This design was run with a modified .lib file in place of the original IHP SG13G2 PDK's. Gate delays, capacitances and power were changed (see the excerpt below), so these are not the results of the original IHP SG13G2. The PDK's .lef, .gds and wire RC files are unchanged.

**config.mk**
```make
export PLATFORM = ihp-sg13g2
export DESIGN_NAME = neighbour_window
export DESIGN_NICKNAME = d
export VERILOG_FILES = /design/src/rtl/neighbour_window.sv
export SDC_FILE = /design/constraint.sdc
export NUM_CORES = 1
export LEC_CHECK = 0
export ABC_AREA = 1
export CORE_MARGIN = 35
export CORE_UTILIZATION = 35
export CTS_CLUSTER_DIAMETER = 60
export DETAILED_ROUTE_END_ITERATION = 6
export DONT_BUFFER_PORTS = 1
export LIB_FILES = /design/modified/sg13g2_stdcell_typ_1p20V_25C.lib
export REMOVE_ABC_BUFFERS = 1
export SLEW_MARGIN = 40
export SYNTH_ARGS = -nofsm -noshare
export SYNTH_HDL_FRONTEND = slang
export SYNTH_SLANG_ARGS = --single-unit
```
**constraint.sdc**
```tcl
create_clock -name clk -period 3.4 [get_ports clk]
set_clock_uncertainty 0.05 [all_clocks]
set_input_delay 0.17 -clock clk [delete_from_list [all_inputs] [get_ports clk]]
set_output_delay 0.17 -clock clk [all_outputs]
set_load 0.005 [all_outputs]
```
**src/rtl/neighbour_window.sv**
```systemverilog
// Frame buffer that replays each loaded cell with its eight neighbours.
// NEIGHBOUR_WINDOW_TORUS_EN: wrap edges toroidally instead of a dead border.
module neighbour_window #(
    parameter int GRID_W = 8,
    parameter int GRID_H = 8,
    localparam int XW = $clog2(GRID_W),
    localparam int YW = $clog2(GRID_H)
) (
    input  logic          clk,
    input  logic          rst,
    input  logic          in_valid,
    input  logic          in_cell,
    output logic          in_ready,
    output logic          out_valid,
    input  logic          out_ready,
    output logic          out_center,
    output logic [7:0]    vecini,
    output logic [XW-1:0] out_x,
    output logic [YW-1:0] out_y,
    output logic          out_last
);

    localparam int N  = GRID_W * GRID_H;
    localparam int IW = $clog2(N);
    localparam logic [IW-1:0] LAST_IDX = IW'(N - 1);
    localparam logic [XW-1:0] XMAX = XW'(GRID_W - 1);
    localparam logic [YW-1:0] YMAX = YW'(GRID_H - 1);

    typedef enum logic {
        LOAD,
        EMIT
    } state_t;

    state_t        state;
    logic          armed;
    logic [N-1:0]  fb;
    logic [IW-1:0] widx;
    logic [XW-1:0] sx;
    logic [YW-1:0] sy;
    logic          emit;

    function automatic logic cell_at(input int cx, input int cy);
        int   px;
        int   py;
        logic ok;
`ifdef NEIGHBOUR_WINDOW_TORUS_EN
        px = (cx + GRID_W) % GRID_W;
        py = (cy + GRID_H) % GRID_H;
        ok = 1'b1;
`else
        px = cx;
        py = cy;
        ok = (cx >= 0) && (cx < GRID_W) && (cy >= 0) && (cy < GRID_H);
`endif
        return ok && fb[IW'(py * GRID_W + px)];
    endfunction

    always_ff @(posedge clk or negedge rst) begin
        if (!rst) begin
            state <= LOAD;
            armed <= 1'b0;
            fb    <= '0;
            widx  <= '0;
            sx    <= '0;
            sy    <= '0;
        end else begin
            armed <= 1'b1;
            unique case (state)
                LOAD: begin
                    if (in_valid && in_ready) begin
                        fb[widx] <= in_cell;
                        if (widx == LAST_IDX) begin
                            widx  <= '0;
                            state <= EMIT;
                        end else begin
                            widx <= widx + 1'b1;
                        end
                    end
                end
                EMIT: begin
                    if (out_ready) begin
                        if (sx == XMAX) begin
                            sx <= '0;
                            if (sy == YMAX) begin
                                sy    <= '0;
                                state <= LOAD;
                            end else begin
                                sy <= sy + 1'b1;
                            end
                        end else begin
                            sx <= sx + 1'b1;
                        end
                    end
                end
                default: state <= LOAD;
            endcase
        end
    end

    assign emit      = (state == EMIT);
    assign in_ready  = armed && (state == LOAD);
    assign out_valid = emit;
    assign out_x     = sx;
    assign out_y     = sy;
    assign out_last  = emit && (sx == XMAX) && (sy == YMAX);

    // Window is a pure function of the buffer and scan registers.
    always_comb begin
        vecini     = '0;
        out_center = 1'b0;
        if (emit) begin
            out_center = cell_at(int'(sx), int'(sy));
            vecini[0]  = cell_at(int'(sx) - 1, int'(sy) - 1);
            vecini[1]  = cell_at(int'(sx),     int'(sy) - 1);
            vecini[2]  = cell_at(int'(sx) + 1, int'(sy) - 1);
            vecini[3]  = cell_at(int'(sx) - 1, int'(sy));
            vecini[4]  = cell_at(int'(sx) + 1, int'(sy));
            vecini[5]  = cell_at(int'(sx) - 1, int'(sy) + 1);
            vecini[6]  = cell_at(int'(sx),     int'(sy) + 1);
            vecini[7]  = cell_at(int'(sx) + 1, int'(sy) + 1);
        end
    end

endmodule

```
**ihp-sg13g2_excerpts/config.mk**
```make
# Excerpt of ihp-sg13g2/config.mk
# The design's config.mk overrides what is set with ?=.
export DONT_USE_CELLS += \
sg13g2_lgcp_1 \
sg13g2_sighold \
sg13g2_slgcp_1 \
sg13g2_dfrbp_2
export MIN_ROUTING_LAYER    ?= Metal2
export MAX_ROUTING_LAYER    ?= Metal5
```
**ihp-sg13g2_excerpts/tech.lef**
```lef
# Excerpt of ihp-sg13g2/lef/sg13g2_tech.lef
LAYER Metal2
  TYPE ROUTING ;
  DIRECTION VERTICAL ;
  PITCH 0.48 ;
  WIDTH 0.20 ;
END Metal2
LAYER Metal3
  TYPE ROUTING ;
  DIRECTION HORIZONTAL ;
  PITCH 0.42 ;
  WIDTH 0.20 ;
END Metal3
LAYER Metal4
  TYPE ROUTING ;
  DIRECTION VERTICAL ;
  PITCH 0.48 ;
  WIDTH 0.20 ;
END Metal4
LAYER Metal5
  TYPE ROUTING ;
  DIRECTION HORIZONTAL ;
  PITCH 0.42 ;
  WIDTH 0.20 ;
END Metal5
# Excerpt of ihp-sg13g2/lef/sg13g2_stdcell.lef
SITE CoreSite
  CLASS CORE ;
  SIZE 0.48 BY 3.78 ;
END CoreSite
```
**ihp-sg13g2_excerpts/setRC.tcl**
```tcl
# Excerpt of ihp-sg13g2/setRC.tcl
# kohm/um and pF/um, for estimates until the routed wires are extracted.
set_layer_rc -layer Metal2 -resistance 2.53519E-03 -capacitance 1.69121E-04
set_layer_rc -layer Metal3 -resistance 1.54329E-03 -capacitance 1.82832E-04
set_layer_rc -layer Metal4 -resistance 6.31424E-04 -capacitance 1.66454E-04
set_layer_rc -layer Metal5 -resistance 6.84051E-04 -capacitance 8.57431E-05
set_wire_rc -signal -resistance 2.07259E-03 -capacitance 1.73072E-04
set_wire_rc -clock -resistance 2.48603E-03 -capacitance 1.44812E-04
```
**ihp-sg13g2_excerpts/modified/cells.lib**
```liberty
/* Modified .lib (not the original IHP SG13G2 values) */
/* Excerpt of the modified library that the flow read. Cells: for some kinds of gate, the type with
   the most total area after synthesis. Some cells of the worst setup path after synthesis are
   included. Delay tables are given for some arcs of that path, cut to the rows and columns near its
   slews and loads. Further tables are examples, with their first few index points only. Other
   cells, attributes and tables are omitted. */
/* /design/modified/sg13g2_stdcell_typ_1p20V_25C.lib (modified) */
library (sg13g2_stdcell_typ_1p20V_25C) {
  delay_model : table_lookup;
  capacitive_load_unit (1,pf);
  leakage_power_unit : "1pW";
  time_unit : "1ns";
  voltage_unit : "1V";
  nom_voltage : 1.2;
  power_lut_template (POWER_7x7ds1) {
    variable_1 : input_transition_time;
    variable_2 : total_output_net_capacitance;
  }
  lu_table_template (TIMING_DELAY_7x7ds1) {
    variable_1 : input_net_transition;
    variable_2 : total_output_net_capacitance;
  }
  power_lut_template (passive_POWER_7x1ds1) {
    variable_1 : input_transition_time;
  }
  cell (sg13g2_a21oi_1) {
    area : 9.072;
    cell_leakage_power : 123.635;
    pin (Y) {
      direction : "output";
      function : "!((A1*A2)+B1)";
      max_capacitance : 0.3;
      timing () {
        related_pin : "A1";
        timing_sense : negative_unate;
        timing_type : combinational;
        cell_rise (TIMING_DELAY_7x7ds1) {
          index_1 ("0.0186, 0.0966");
          index_2 ("0.001, 0.0234, 0.039");
          values ( \
            "0.0492557, 0.187638, 0.282173", \
            "0.0762802, 0.22172, 0.3167" \
          );
        }
      }
    }
    pin (A1) {
      direction : "input";
      capacitance : 0.00409893;
    }
    pin (A2) {
      direction : "input";
      capacitance : 0.00414731;
    }
    pin (B1) {
      direction : "input";
      capacitance : 0.00391447;
    }
  }
  cell (sg13g2_and2_1) {
    area : 9.072;
    cell_leakage_power : 108.712;
    pin (X) {
      direction : "output";
      function : "(A*B)";
      max_capacitance : 0.3;
      timing () {
        related_pin : "A";
        timing_sense : positive_unate;
        timing_type : combinational;
        cell_rise (TIMING_DELAY_7x7ds1) {
          index_1 ("0.0186, 0.0966");
          index_2 ("0.001, 0.0234, 0.039");
          values ( \
            "0.0490601, 0.0999607, 0.132301", \
            "0.0728805, 0.124501, 0.156785" \
          );
        }
      }
    }
    pin (A) {
      direction : "input";
      capacitance : 0.00272054;
    }
    pin (B) {
      direction : "input";
      capacitance : 0.00271365;
    }
  }
  cell (sg13g2_buf_1) {
    area : 7.2576;
    cell_leakage_power : 65.087;
    pin (X) {
      direction : "output";
      function : "A";
      max_capacitance : 0.3;
    }
    pin (A) {
      direction : "input";
      capacitance : 0.00233129;
    }
  }
  cell (sg13g2_buf_16) {
    area : 45.36;
    pin (X) {
      direction : "output";
      function : "A";
      max_capacitance : 4.8;
      timing () {
        related_pin : "A";
        timing_sense : positive_unate;
        timing_type : combinational;
        cell_rise (TIMING_DELAY_7x7ds1) {
          index_1 ("0.0186, 0.0966");
          index_2 ("0.001, 0.3744");
          values ( \
            "0.057089, 0.132541", \
            "0.0954822, 0.172152" \
          );
        }
      }
    }
    pin (A) {
      direction : "input";
      capacitance : 0.0175614;
    }
  }
  cell (sg13g2_dfrbpq_1) {
    area : 48.9888;
    cell_leakage_power : 484.99;
    pin (Q) {
      direction : "output";
      function : "IQ";
      max_capacitance : 0.3;
      timing () {
        related_pin : "CLK";
        timing_sense : non_unate;
        timing_type : rising_edge;
        cell_rise (TIMING_DELAY_7x7ds1) {
          index_1 ("0.0186, 0.0966");
          index_2 ("0.001, 0.0234, 0.039");
          values ( \
            "0.135991, 0.192754, 0.230439", \
            "0.168678, 0.225941, 0.263727" \
          );
        }
      }
    }
    pin (CLK) {
      direction : "input";
      capacitance : 0.0034621;
      internal_power () {
        rise_power (passive_POWER_7x1ds1) {
          index_1 ("0.0186, 0.0966");
          values ( \
            "0.00684902, 0.00660951" \
          );
        }
      }
    }
    pin (D) {
      direction : "input";
      capacitance : 0.00177452;
    }
    pin (RESET_B) {
      direction : "input";
      capacitance : 0.00635832;
    }
    ff (IQ,IQN) {
      clear : "RESET_B'";
      clocked_on : "CLK";
      next_state : "D";
    }
  }
  cell (sg13g2_inv_1) {
    area : 5.4432;
    cell_leakage_power : 65.5233;
    pin (Y) {
      direction : "output";
      function : "!(A)";
      max_capacitance : 0.3;
    }
    pin (A) {
      direction : "input";
      capacitance : 0.00358431;
    }
  }
  cell (sg13g2_inv_4) {
    area : 10.8864;
    pin (Y) {
      direction : "output";
      function : "!(A)";
      max_capacitance : 1.2;
      timing () {
        related_pin : "A";
        timing_sense : negative_unate;
        timing_type : combinational;
        cell_fall (TIMING_DELAY_7x7ds1) {
          index_1 ("0.0966, 0.174, 0.3294");
          index_2 ("0.001, 0.0936");
          values ( \
            "0.0281427, 0.103556", \
            "0.0351418, 0.133432", \
            "0.0438722, 0.17816" \
          );
        }
      }
    }
    pin (A) {
      direction : "input";
      capacitance : 0.0140264;
    }
  }
  cell (sg13g2_mux2_1) {
    area : 18.144;
    cell_leakage_power : 162.584;
    pin (X) {
      direction : "output";
      function : "(!S*A0)+(S*A1)";
      max_capacitance : 0.3;
      timing () {
        related_pin : "A0";
        timing_sense : positive_unate;
        timing_type : combinational;
        cell_rise (TIMING_DELAY_7x7ds1) {
          index_1 ("0.0186, 0.0966");
          index_2 ("0.001, 0.0234, 0.039");
          values ( \
            "0.0583219, 0.110455, 0.143224", \
            "0.0845385, 0.136917, 0.169757" \
          );
        }
      }
    }
    pin (A0) {
      direction : "input";
      capacitance : 0.0035313;
    }
    pin (A1) {
      direction : "input";
      capacitance : 0.00366345;
    }
    pin (S) {
      direction : "input";
      capacitance : 0.00641389;
    }
  }
  cell (sg13g2_nand2_1) {
    area : 7.2576;
    cell_leakage_power : 100.745;
    pin (Y) {
      direction : "output";
      function : "!(A*B)";
      max_capacitance : 0.3;
      timing () {
        related_pin : "A";
        timing_sense : negative_unate;
        timing_type : combinational;
        cell_fall (TIMING_DELAY_7x7ds1) {
          index_1 ("0.0186, 0.0966, 0.174");
          index_2 ("0.001, 0.0234");
          values ( \
            "0.0256269, 0.105521", \
            "0.0449915, 0.140759", \
            "0.0559068, 0.171018" \
          );
        }
      }
      internal_power () {
        related_pin : "B";
        rise_power (POWER_7x7ds1) {
          index_1 ("0.0186, 0.0966, 0.174");
          index_2 ("0.001, 0.0234");
          values ( \
            "0.00105498, 0.00113478", \
            "0.000972477, 0.00106115", \
            "0.0010354, 0.0010278" \
          );
        }
      }
    }
    pin (A) {
      direction : "input";
      capacitance : 0.00323224;
    }
    pin (B) {
      direction : "input";
      capacitance : 0.00333549;
    }
  }
  cell (sg13g2_nand3b_1) {
    area : 12.7008;
    pin (Y) {
      direction : "output";
      function : "!(!A_N*B*C)";
      max_capacitance : 0.3;
      timing () {
        related_pin : "C";
        timing_sense : negative_unate;
        timing_type : combinational;
        cell_fall (TIMING_DELAY_7x7ds1) {
          index_1 ("0.0186, 0.0966, 0.174");
          index_2 ("0.001, 0.0234");
          values ( \
            "0.0511995, 0.166864", \
            "0.0724384, 0.192908", \
            "0.0866405, 0.215074" \
          );
        }
      }
    }
    pin (A_N) {
      direction : "input";
      capacitance : 0.00248927;
    }
    pin (B) {
      direction : "input";
      capacitance : 0.00332986;
    }
    pin (C) {
      direction : "input";
      capacitance : 0.00334862;
    }
  }
  cell (sg13g2_nor2_1) {
    area : 7.2576;
    cell_leakage_power : 82.9235;
    pin (Y) {
      direction : "output";
      function : "!(A+B)";
      max_capacitance : 0.3;
    }
    pin (A) {
      direction : "input";
      capacitance : 0.00419614;
    }
    pin (B) {
      direction : "input";
      capacitance : 0.0040283;
    }
  }
  cell (sg13g2_nor2_2) {
    area : 10.8864;
    pin (Y) {
      direction : "output";
      function : "!(A+B)";
      max_capacitance : 0.3;
      timing () {
        related_pin : "A";
        timing_sense : negative_unate;
        timing_type : combinational;
        cell_fall (TIMING_DELAY_7x7ds1) {
          index_1 ("0.0186, 0.0966, 0.174");
          index_2 ("0.001, 0.0234, 0.039");
          values ( \
            "0.020571, 0.0442107, 0.0595", \
            "0.0425342, 0.0800104, 0.0989103", \
            "0.0548873, 0.104216, 0.127962" \
          );
        }
      }
    }
    pin (A) {
      direction : "input";
      capacitance : 0.00800858;
    }
    pin (B) {
      direction : "input";
      capacitance : 0.00773396;
    }
  }
  cell (sg13g2_o21ai_1) {
    area : 9.072;
    cell_leakage_power : 120.308;
    pin (Y) {
      direction : "output";
      function : "!((A1+A2)*B1)";
      max_capacitance : 0.3;
      timing () {
        related_pin : "A1";
        timing_sense : negative_unate;
        timing_type : combinational;
        cell_rise (TIMING_DELAY_7x7ds1) {
          index_1 ("0.0186, 0.0966");
          index_2 ("0.001, 0.0234, 0.039");
          values ( \
            "0.0775361, 0.259407, 0.383941", \
            "0.110604, 0.296997, 0.42186" \
          );
        }
      }
      internal_power () {
        related_pin : "B1";
        rise_power (POWER_7x7ds1) {
          index_1 ("0.0186, 0.0966");
          index_2 ("0.001, 0.0234");
          values ( \
            "0.00086307, 0.0011248", \
            "0.00078491, 0.00100451" \
          );
        }
      }
    }
    pin (A1) {
      direction : "input";
      capacitance : 0.00404586;
    }
    pin (A2) {
      direction : "input";
      capacitance : 0.00400872;
    }
    pin (B1) {
      direction : "input";
      capacitance : 0.00385156;
    }
  }
  cell (sg13g2_tiehi) {
    area : 7.2576;
    cell_leakage_power : 56.3241;
    pin (L_HI) {
      direction : "output";
      function : "1";
    }
  }
  cell (sg13g2_xnor2_1) {
    area : 14.5152;
    cell_leakage_power : 155.814;
    pin (Y) {
      direction : "output";
      function : "!(A^B)";
      max_capacitance : 0.3;
      timing () {
        related_pin : "A";
        timing_sense : non_unate;
        timing_type : combinational;
        cell_rise (TIMING_DELAY_7x7ds1) {
          index_1 ("0.0186, 0.0966");
          index_2 ("0.001, 0.0234, 0.039");
          values ( \
            "0.0598357, 0.205057, 0.303982", \
            "0.0901316, 0.240441, 0.339767" \
          );
        }
      }
    }
    pin (A) {
      direction : "input";
      capacitance : 0.00730833;
    }
    pin (B) {
      direction : "input";
      capacitance : 0.0066148;
    }
  }
}
```
# results with the modified .lib
=== Cells and area after synthesis, for the excerpt's cell types ===
{| class="wikitable"
|+ Cells by type
! library cell !! count !! area of all instances (µm²)
|-
| dfrbpq_1 || 78 || 3821.1
|-
| nand2_1 || 418 || 3033.7
|-
| o21ai_1 || 72 || 653.2
|-
| nor2_1 || 40 || 290.3
|-
| inv_1 || 34 || 185.1
|-
| mux2_1 || 10 || 181.4
|-
| xnor2_1 || 11 || 159.7
|-
| buf_1 || 19 || 137.9
|-
| buf_16 || 2 || 90.7
|-
| and2_1 || 8 || 72.6
|-
| inv_4 || 4 || 43.5
|-
| nor2_2 || 4 || 43.5
|-
| nand3b_1 || 3 || 38.1
|-
| a21oi_1 || 3 || 27.2
|-
| tiehi || 1 || 7.3
|-
| other types (14) || 201 || 1910.5
|-
| all cells || 908 || 10695.9
|}

=== Slew, load and delay along the worst setup path after synthesis ===
Ideal clock, no wire load.

* Path kind: register to output
* Launch clock arrival: 0.0000 ns

{| class="wikitable"
|+ Arc by arc
! library cell !! pins !! transitions !! input transition (ns) !! fanout !! load (pF) !! arc delay (ns) !! arrival at the output (ns)
|-
| dfrbpq_1 || CLK to Q || rise to rise || 0.0000 || 2 || 0.0229 || 0.1835 || 0.1835
|-
| buf_16 || A to X || rise to rise || 0.0879 || 8 || 0.0360 || 0.0984 || 0.2818
|-
| nor2_2 || A to Y || rise to fall || 0.0266 || 7 || 0.0321 || 0.0566 || 0.3385
|-
| nor2_2 || A to Y || fall to rise || 0.0524 || 6 || 0.0316 || 0.1250 || 0.4634
|-
| inv_4 || A to Y || rise to fall || 0.1281 || 4 || 0.0136 || 0.0425 || 0.5059
|-
| o21ai_1 || A1 to Y || fall to rise || 0.0299 || 5 || 0.0211 || 0.2462 || 0.7521
|-
| inv_2 || A to Y || rise to fall || 0.2788 || 4 || 0.0128 || 0.0750 || 0.8271
|-
| nand3_1 || C to Y || fall to rise || 0.0571 || 1 || 0.0035 || 0.0461 || 0.8732
|-
| nand3b_1 || C to Y || rise to fall || 0.0352 || 1 || 0.0032 || 0.0671 || 0.9403
|-
| nand2_1 || A to Y || fall to rise || 0.0486 || 1 || 0.0033 || 0.0324 || 0.9728
|-
| nand2_1 || A to Y || rise to fall || 0.0280 || 1 || 0.0035 || 0.0372 || 1.0099
|-
| inv_1 || A to Y || fall to rise || 0.0297 || 1 || 0.0050 || 0.0311 || 1.0410
|}

* Data arrival time: 1.0410 ns
* Data required time: 3.1800 ns
* Setup slack: 2.1390 ns

# results with the modified .lib
==> results by group <==
Outcome
  – Status: finished, violations left
  – Failing checks: negative hold slack, max-fanout violations

Global route
  – GRT Resource Usage Total: 0.0531
  – Grt total ovfl: 0
  – Largest net degree at the start of global routing: 78
  – Initial antenna violation count: 0
  – Vias in the first global route: 5675
  – Global-route wire length before repair: 37300 µm

Critical path
  – RR Startpoint: out_valid
  – WP data arrival: 2080 ps
  – Critical Path Source Type: flip-flop
  – Crit path capture type: output port
  – Worst r2r path cells: 7
  – Worst path max stage delay: 290 ps
  – Critical path fanouts, max: 8
  – Critical Path RT: 3180 ps
  – FF-to-FF End: fb[63]
  – Critical-path cell list: buf_1, inv_4, nand2_1, buf_1, nor2_1, inv_1, nand2_2, buf_1, inv_2, nand3_1, nand3_1, nand3_1, nand2_1, nand2_1, inv_1
  – Reg2Reg Setup Slack: 1850 ps
  – Critical path class: reg -> out
  – Crit-path slowest cell: buf_1
  – Top Family by Delay on Critical Path: buffers and inverters
  – CP bufs+invs: 7

Floorplan
  – Die Height: 245 µm
  – N_taps: 0
  – # rows: 45
  – Initial Util: 0.360
  – Die X: 245 µm
  – IO Pins: 23
  – Core area: 29700 µm²
  – Die area: 59900 µm²

Place
  – Dpl hpwl: 18800 µm
  – Port bufs: 0
  – Pre-CTS setup slack: 1430 ps
  – Gp weighted congestion: 0.507
  – Placed cells: 908

Logic synthesis
  – Distinct cells, synth: 29
  – Ranking of synthesized cells by area: dfrbpq_1 (36%), nand2_1 (28%), nand3_1 (8.3%)
  – Mapped Area: 10700 µm²
  – Sequential share of the synthesized area: 0.357
  – YS warnings: 1
  – Syn Area/Cell: 11.8 µm²
  – Mapped Cells: 908
  – Dominant synthesized flop cell: dfrbpq_1
  – Post-synth top area cell: dfrbpq_1
  – Yosys reg bits: 78
  – Yosys top cell area share: 0.357

Finish
  – Multi-input gate area: 6090 µm²
  – Reg area: 3820 µm²
  – Non-Filler Instances: 931
  – Nets@finish: 936
  – N_diodes: 0
  – Most common cell after layout, fill and taps aside: nand2_1
  – Layout cell share with drive strength beyond 1: 0.0430
  – Filler cell count: 1976
  – Syn-to-layout area delta: 6.11%
  – Most frequent cells in the layout: nand2_1 (418), nand3_1 (98), dfrbpq_1 (78), o21ai_1 (72), buf_1 (43)

Timing
  – Final worst setup slack: 1100 ps
  – Fmax: 435 MHz
  – Crit path time final: 2300 ps
  – Worst-Margin Slew: 529 ps
  – Number of hold violations in the final report: 76
  – Final setup fails: 0
  – Hold_ws: -70.3 ps
  – Relative slew slack: 0.789
  – Max Slew Vio Count: 0
  – Final period utilization: 0.677
  – Max-fanout violation count: 1
  – Setup TNS: 0 ps
  – RSZ-0062 raised after global routing: no

Routing
  – Routed Antenna Nets: 0
  – DRC viols: 0
  – DR pass1 iterations: 5
  – 1st-iter DRT viols: 333
  – WL final: 24400 µm
  – Vias: 5889
  – Avg Vias per Cell: 6.33
  – Post-DR wirelength/cell: 26.2 µm

Pwr
  – Total Power: 3.36 mW
  – Power Density: 296 nW/µm²
  – Worst ir drop on vdd: 0.00775 V
  – Leakage: 1150 nW

Clock network
  – Sink Count: 78
  – Root Buffer: buf_8
  – Clock latency on the worst-skew pair: 310 ps
  – Clock tree from TritonCTS: done
  – H-tree depth: 4
  – Clk slew on worst S/H paths: 30 ps
  – # resized after CTS: 0
  – CTS max path bufs: 2
  – Postcts setup bufs: 0
  – CTS buffer count: 17

Flow run
  – Max Cap Viol: 0

Hold path
  – Type of the tightest min-delay check: in -> async
-- layout make-up --
type,count,area share
clock buffer,17,0.0660
clock inverter,2,0.000959
inverter,46,0.0262
sequential,78,0.337
multi-input combinational,740,0.536
timing repair buffer,47,0.0333
tie,1,0.000639
-- worst max path at each step --
stage	start	to	slack, ps	depth (start not counted)
after floorplan	out_x[0]	vecini[2]	1390	13
after global placement	out_x[2]	vecini[0]	1450	15
after detailed placement	out_x[2]	vecini[5]	1430	15
after CTS	out_x[2]	vecini[5]	1050	15
after global routing	out_x[2]	vecini[5]	860	15
final	out_x[2]	vecini[5]	1100	15
-- worst reg2reg max path: cells and delay by family, from the launching register on --
| kind | cells | stage delay (ps) |
|---|---|---|
| AND/OR/NAND/NOR | 5 | 800 |
| AO/OA/AOI/OAI | 1 | 140 |
| buffers and inverters | 1 | 130 |
| flip-flops | 1 | 310 |
-- timing repair --
action                                 in CTS  in global routing
setup endpoints to repair                   0                  0
endpoints found under the hold margin      10                  0
hold buffers                                4                  0
-- logic make-up after synthesis --
kind of cell | synth area share
mux | 0.0170
buf+inv | 0.0731
flops | 0.357
other cells | 0.000679
xor+xnor | 0.0149
simple gates | 0.471
compound gates | 0.0658
-- power by group --
group	switching [mW]	internal, mW
Combinational	1.10	0.307
Clock	0.341	0.467
Sequential	0.175	0.967
-- per-layer routing --
layer	share of wire	GRT usage	wire length, µm	vias to the layer above
Metal5	0	0	0	-
Metal4	0.043	0.00148	1050	0
Metal3	0.47	0.0904	11500	159
Metal2	0.48	0.124	11800	2750
Metal1	-	-	-	2980
-- sequential cells by signal (all words and copies together) (netlist names) --
register and count:
out_x 3, armed 1, widx 6, fb 64
out_valid 1, out_y 3
-- cell usage after synthesis, drive strengths merged (3+ instances only) --
master	number
nand3b	3
nor2	44
nor3	19
nand3	98
and2	8
o21ai	72
xnor2	11
nand2	424
buf	43
nor2b	15
dfrbpq	78
mux2	10
a21oi	3
nand2b	28
and3	3
inv	46
-- metrics by stage --
step | cell area [µm²] | util | hold WS (ps)
detailed placement | 10500 | 0.354 | 220
global placement | 10500 | 0.354 | 215
global route | 11300 | 0.382 | 4.07
finish | 11300 | 0.382 | -70.3
CTS | 11300 | 0.382 | 4.33
floorplan | 10200 | - | 204
Note: power is estimated with default switching activity, not from simulation.
